## src/rtl/trv_regfile_pkg.sv

```systemverilog
// Shared register-file types and architectural constants for the TRV-32 datapath.
package trv_regfile_pkg;

    localparam int REG_COUNT_RV32I = 32;
    localparam int REG_COUNT_RV32E = 16;

    localparam int REG_X0 = 0;
    localparam int REG_SP = 2;

    typedef logic [4:0]  reg_addr_t;
    typedef logic [31:0] xlen_t;

endpackage

```

## src/rtl/regfile_scoreboard.sv

```systemverilog
// Per-register busy tracking: alloc marks a pending producer, writeback retires it.
module regfile_scoreboard #(
    parameter int REG_COUNT = 32,
    parameter int N_WR      = 1,
    parameter int AW        = 5
) (
    input  logic                      clk,
    input  logic                      rst,
    input  logic                      alloc_en,
    input  logic [AW-1:0]             alloc_addr,
    input  logic [N_WR-1:0]           wr_en,
    input  logic [N_WR-1:0][AW-1:0]   wr_addr,
    output logic [REG_COUNT-1:0]      busy_vec
);

    logic [REG_COUNT-1:0] busy_q;
    logic [REG_COUNT-1:0] wb_hit;

    always_comb begin
        wb_hit = '0;
        for (int i = 0; i < N_WR; i++) begin
            for (int r = 0; r < REG_COUNT; r++) begin
                if (wr_en[i] && int'(wr_addr[i]) == r) wb_hit[r] = 1'b1;
            end
        end
    end

    // Bit 0 is only ever written by reset, so x0 never reports busy.
    // Alloc wins over a same-cycle writeback: the new producer is still pending.
    always_ff @(posedge clk) begin
        if (rst) begin
            busy_q <= '0;
        end else begin
            for (int r = 1; r < REG_COUNT; r++) begin
                if (alloc_en && int'(alloc_addr) == r) busy_q[r] <= 1'b1;
                else if (wb_hit[r])                    busy_q[r] <= 1'b0;
            end
        end
    end

    assign busy_vec = busy_q;

endmodule

```

## src/rtl/regfile_mp.sv

```systemverilog
// Multi-port integer register file with optional write-to-read bypass and busy scoreboard.
`ifndef STACK_ADDRESS
`define STACK_ADDRESS 32'h0000_8000
`endif

module regfile_mp
    import trv_regfile_pkg::*;
#(
    parameter int              XLEN      = 32,
    parameter int              REG_COUNT = REG_COUNT_RV32I,
    parameter int              N_RD      = 2,
    parameter int              N_WR      = 1,
    parameter int              BYPASS    = 1,
    parameter logic [XLEN-1:0] SP_INIT   = XLEN'(`STACK_ADDRESS),
    localparam int             AW        = $clog2(REG_COUNT)
) (
    input  logic                      clk,
    input  logic                      rst,
    input  logic [N_WR-1:0]           wr_en,
    input  logic [N_WR-1:0][AW-1:0]   wr_addr,
    input  logic [N_WR-1:0][XLEN-1:0] wr_data,
    input  logic [N_RD-1:0][AW-1:0]   rs_addr,
    output logic [N_RD-1:0][XLEN-1:0] rs_data,
    output logic [N_RD-1:0]           rs_busy,
    input  logic                      alloc_en,
    input  logic [AW-1:0]             alloc_addr,
    output logic [REG_COUNT-1:0]      busy_vec
);

    logic [XLEN-1:0] regs [REG_COUNT];

    // x0 and addresses past the end of the file behave as a constant-zero, never-busy register.
    function automatic logic addr_ok(logic [AW-1:0] a);
        return (a != AW'(REG_X0)) && (int'(a) < REG_COUNT);
    endfunction

    // Later ports overwrite earlier ones, giving the highest port index priority.
    always_ff @(posedge clk) begin
        if (rst) begin
            for (int r = 0; r < REG_COUNT; r++) begin
                regs[r] <= (r == REG_SP) ? SP_INIT : '0;
            end
        end else begin
            for (int i = 0; i < N_WR; i++) begin
                if (wr_en[i] && addr_ok(wr_addr[i])) regs[wr_addr[i]] <= wr_data[i];
            end
        end
    end

    regfile_scoreboard #(
        .REG_COUNT (REG_COUNT),
        .N_WR      (N_WR),
        .AW        (AW)
    ) u_sb (
        .clk        (clk),
        .rst        (rst),
        .alloc_en   (alloc_en),
        .alloc_addr (alloc_addr),
        .wr_en      (wr_en),
        .wr_addr    (wr_addr),
        .busy_vec   (busy_vec)
    );

    for (genvar j = 0; j < N_RD; j++) begin : g_rd
        logic            hit;
        logic [XLEN-1:0] byp;
        logic [XLEN-1:0] data;
        logic            busy;

        always_comb begin
            hit  = 1'b0;
            byp  = '0;
            data = '0;
            busy = 1'b0;
            for (int i = 0; i < N_WR; i++) begin
                if (BYPASS != 0 && wr_en[i] && wr_addr[i] == rs_addr[j]) begin
                    hit = 1'b1;
                    byp = wr_data[i];
                end
            end
            if (addr_ok(rs_addr[j])) begin
                data = hit ? byp : regs[rs_addr[j]];
                busy = busy_vec[rs_addr[j]] & ~hit;
            end
        end

        assign rs_data[j] = data;
        assign rs_busy[j] = busy;
    end

endmodule

```

## config.mk

```make
export PLATFORM = asap7
export DESIGN_NAME = regfile_mp
export DESIGN_NICKNAME = d
export VERILOG_FILES = /design/src/rtl/trv_regfile_pkg.sv /design/src/rtl/regfile_scoreboard.sv /design/src/rtl/regfile_mp.sv
export SDC_FILE = /design/constraint.sdc
export NUM_CORES = 2
export LEC_CHECK = 0
export ABC_CLOCK_PERIOD_IN_PS = 280
export BUFFER_PORTS_ARGS = -buffer_cell BUFx4_ASAP7_75t_R
export CORE_AREA = 0.8 0.8 38.2 38.4
export CORNER = BC
export CTS_BUF_LIST = BUFx4_ASAP7_75t_R
export CTS_CLUSTER_DIAMETER = 40
export DETAILED_ROUTE_END_ITERATION = 8
export DIE_AREA = 0 0 39 39.2
export GPL_TIMING_DRIVEN = 0
export HOLD_SLACK_MARGIN = 5.0
export PLACE_DENSITY = 0.84
export SLEW_MARGIN = 15
export SYNTH_ARGS = -nofsm -noshare
export SYNTH_HDL_FRONTEND = slang
export SYNTH_SLANG_ARGS = --single-unit
```

## constraint.sdc

```tcl
# times in ps, capacitances in fF
create_clock -name clk -period 280 [get_ports clk]
set_input_delay 14 -clock clk [delete_from_list [all_inputs] [get_ports clk]]
set_output_delay 14 -clock clk [all_outputs]
set_load 2 [all_outputs]
```

==> flow_summary.ini <==
[power_and_ir_drop]
ir_worst_vdd_v = 0.009113
finalPower_uw = 13000
seqPwrFrac = 0.439
p_comb_frac = 0.228
power.internal_uw = 8832
switching_share = 0.3206
p_leak_uw = 0.7116
clockPowerShare = 0.333
p_sw_uw = 4169
power_density_nw_per_um2 = 13020

[place]
place_hpwl_um = 36710
io_buffer_count = 142
placed_cells = 7768
placed_cell_area_um2 = 924.4
gp_congestion = 1.030

[floorplanning]
rows = 139
num_io_pins = 154
dieArea_um2 = 1529
start_util = 0.6416
fp.dieW_um = 39
dieHeight_um = 39.20
core_area_um2 = 1402

[sta]
setup_viol = 66
period_share = 1.235
drv_slew = 0
rsz0062_at_grt = true
fin_skew_ps = 0
whs_ps = 10.07
relSlewSlack = 0.6526
worst_slack_ps = -65.74
fin_setup_tns_ps = -3119
fmax_ghz = 2.892
fin_crit_ps = 345.7
worst_pin_slew_ps = 111.2
hold_violations = 0

[synthesis]
ys_ff_latch = 1023
synth_cell_types = 42
synth-seq-area-share = 0.3315
synthTopCellsByArea = DFFHQNx1 (33%), OAI21x1 (11%), OA21x2 (11%)
synth_ff_type = DFFHQNx1
ys_warn_count = 1
syn-cell-area_um2 = 899.8
synth_area_per_cell_um2 = 0.1236
yosys.area.top_type = DFFHQNx1
netlist_instances = 7278
synth_async_sr_flop_share = 0
synth_top_area_frac = 0.3315
synth_fp_nets = 7334

[worst_setup_path]
cp-end-kind = output port
critical_path_class = in2out
cp_cell_sequence = BUFx4 > INVx1 > BUFx2 > BUFx2 > BUFx2 > AO21x1 > AOI221x1 > AO32x1 > NOR3x1 > NOR3x1 > BUFx4f
crit_path_frequent_cell = BUFx2
timing.rr.start = u_sb.busy_vec[7]
worstPathArrival_ps = 332
path_max_fanout = 10
reg2reg_setup_slack_ps = 135
cpPeakStageDelay_ps = 45
cpMaxStageDelayCell = BUFx2
path_buf_inv = 6
startpoint = rs_addr[5]
cp-start-kind = input port
crit_cells = 11
r2r_end = u_sb.busy_vec[7]
cp.required_ps = 266
crit_path_end = rs_data[56]
crit_family = buffers and inverters
reg2reg_depth = 6

[status]
violations = negative setup slack
status = complete, but fails checks

[clock_network]
clockBufferDepth = 3
htreeDepth = 4
cts_tree = done
clock_sinks = 1023
cts_buffers = 171
clockRootBuffer = BUFx4
clkTransAtPathRegs_ps = 15
clk_latency_ps = 104

[routing]
drc = 0
wirelength_um = 51120
drt_first_iter_violations = 5392
wire_per_inst_um = 5.973
antenna_left = 0
via_count = 98200
viasPerCell = 11.47
dr.pass1.iters = 9

[final_layout]
area_growth_syn_to_layout_pct = 10.95
nNetsFinal = 8153
final_cell_mix = OA21x2 (972), BUFx2 (914), DFFHQNx1 (896)
instances_no_fill = 8558
fin_area_um2 = 998.3
final_common_cell = OA21x2
drive_gt1_frac = 0.4809
diodes = 0

[grt]
grt_overflow = 0
grt_pass1_vias = 76610
grt_start_max_net_pins = 17
track_usage = 0.3790
grt_pass1_wl_um = 63210

[flow_run]
drv_cap = 0

[hold_path]
hold_path_class = in2reg
layout make-up:
type | count | area (um^2)
Buffer | 792 | 61.91
Clock buffer | 242 | 24.70
Fill cell | 6940 | 404.1
Tap cell | 348 | 10.15
Timing Repair Buffer | 648 | 57.59
Inverter | 542 | 23.94
Sequential cell | 1023 | 300.2
Tie cell | 1 | 0.04374
Clock inverter | 44 | 2.887
Multi-Input combinational cell | 4918 | 516.9
synth_stat cells, drive strengths merged, types with 18 or more instances:
master and number:
AND3 107, NAND2 638, AND2 397, OR4 46, INV 542, OA211 561
OAI21 855, OA21 972, AO22 200, DFFHQN 1023, OR2 18, AO21 498
NOR2 96, OR3 197, AO221 68, AO32 43, BUF 794, AOI22 95
timing repair:
action,in CTS,in global routing
gates cloned,0,0
hold buffers,280,2
endpoints found under the hold margin,1023,2
resized for setup,274,38
pin swaps,262,92
endpoints found under the setup margin,66,66
setup buffers,185,40
tightest hold or removal path, stage by stage:
cell	delay (ps)
BUFx2	11
BUFx2	12
BUFx2	12
BUFx4	17
BUFx2	12
BUFx2	17
AO32x1	19
BUFx2	13
kinds of logic after synthesis:
family	synth area share
simple gates	0.1531
xor+xnor	0.001248
other cells	0.00004861
compound gates	0.4187
buf+inv	0.09541
flops	0.3315
flip-flops by register name, indices dropped and copies added (netlist names):
register / cells
u_sb.busy_vec: 31
regs: 992
how the worst min path moves through the flow:
stage | startpoint | end | slack, ps | depth (start not counted)
floorplan | wr_data[15] | regs[2][15] | 16 | 2
global placement | u_sb.busy_vec[16] | u_sb.busy_vec[16] | 35 | 1
detailed placement | u_sb.busy_vec[16] | u_sb.busy_vec[16] | 35 | 1
CTS | rst | regs[16][0] | 5 | 8
global route | wr_data[8] | regs[4][8] | 7 | 6
finish | alloc_addr[1] | u_sb.busy_vec[2] | 10 | 8
through the flow:
step,utilization,worst slack (ps)
finish,0.7118,-65.74
CTS,0.7086,-54.13
detailed placement,0.6591,-33.80
floorplan,-,70.91
global route,0.7118,-56.11
global placement,0.6591,-35.59
layer usage:
metal,routed length [um],global-route usage
M6,3183,0.1195
M7,1546,0.07997
M4,11400,0.3375
M2,9882,0.5806
M5,7586,0.3148
M3,17520,0.5752
power by group through the flow:
stage                     clock, uW  sequential (uW)  combinational (uW)
final                          4320             5710                2970
after global routing           4370             5710                2800
after CTS                      4170             5710                2680
after detailed placement          0             5890                2530
after global placement            0             5890                2520
after floorplan                   0             5860                1720
(Power assumes the default switching activity.)
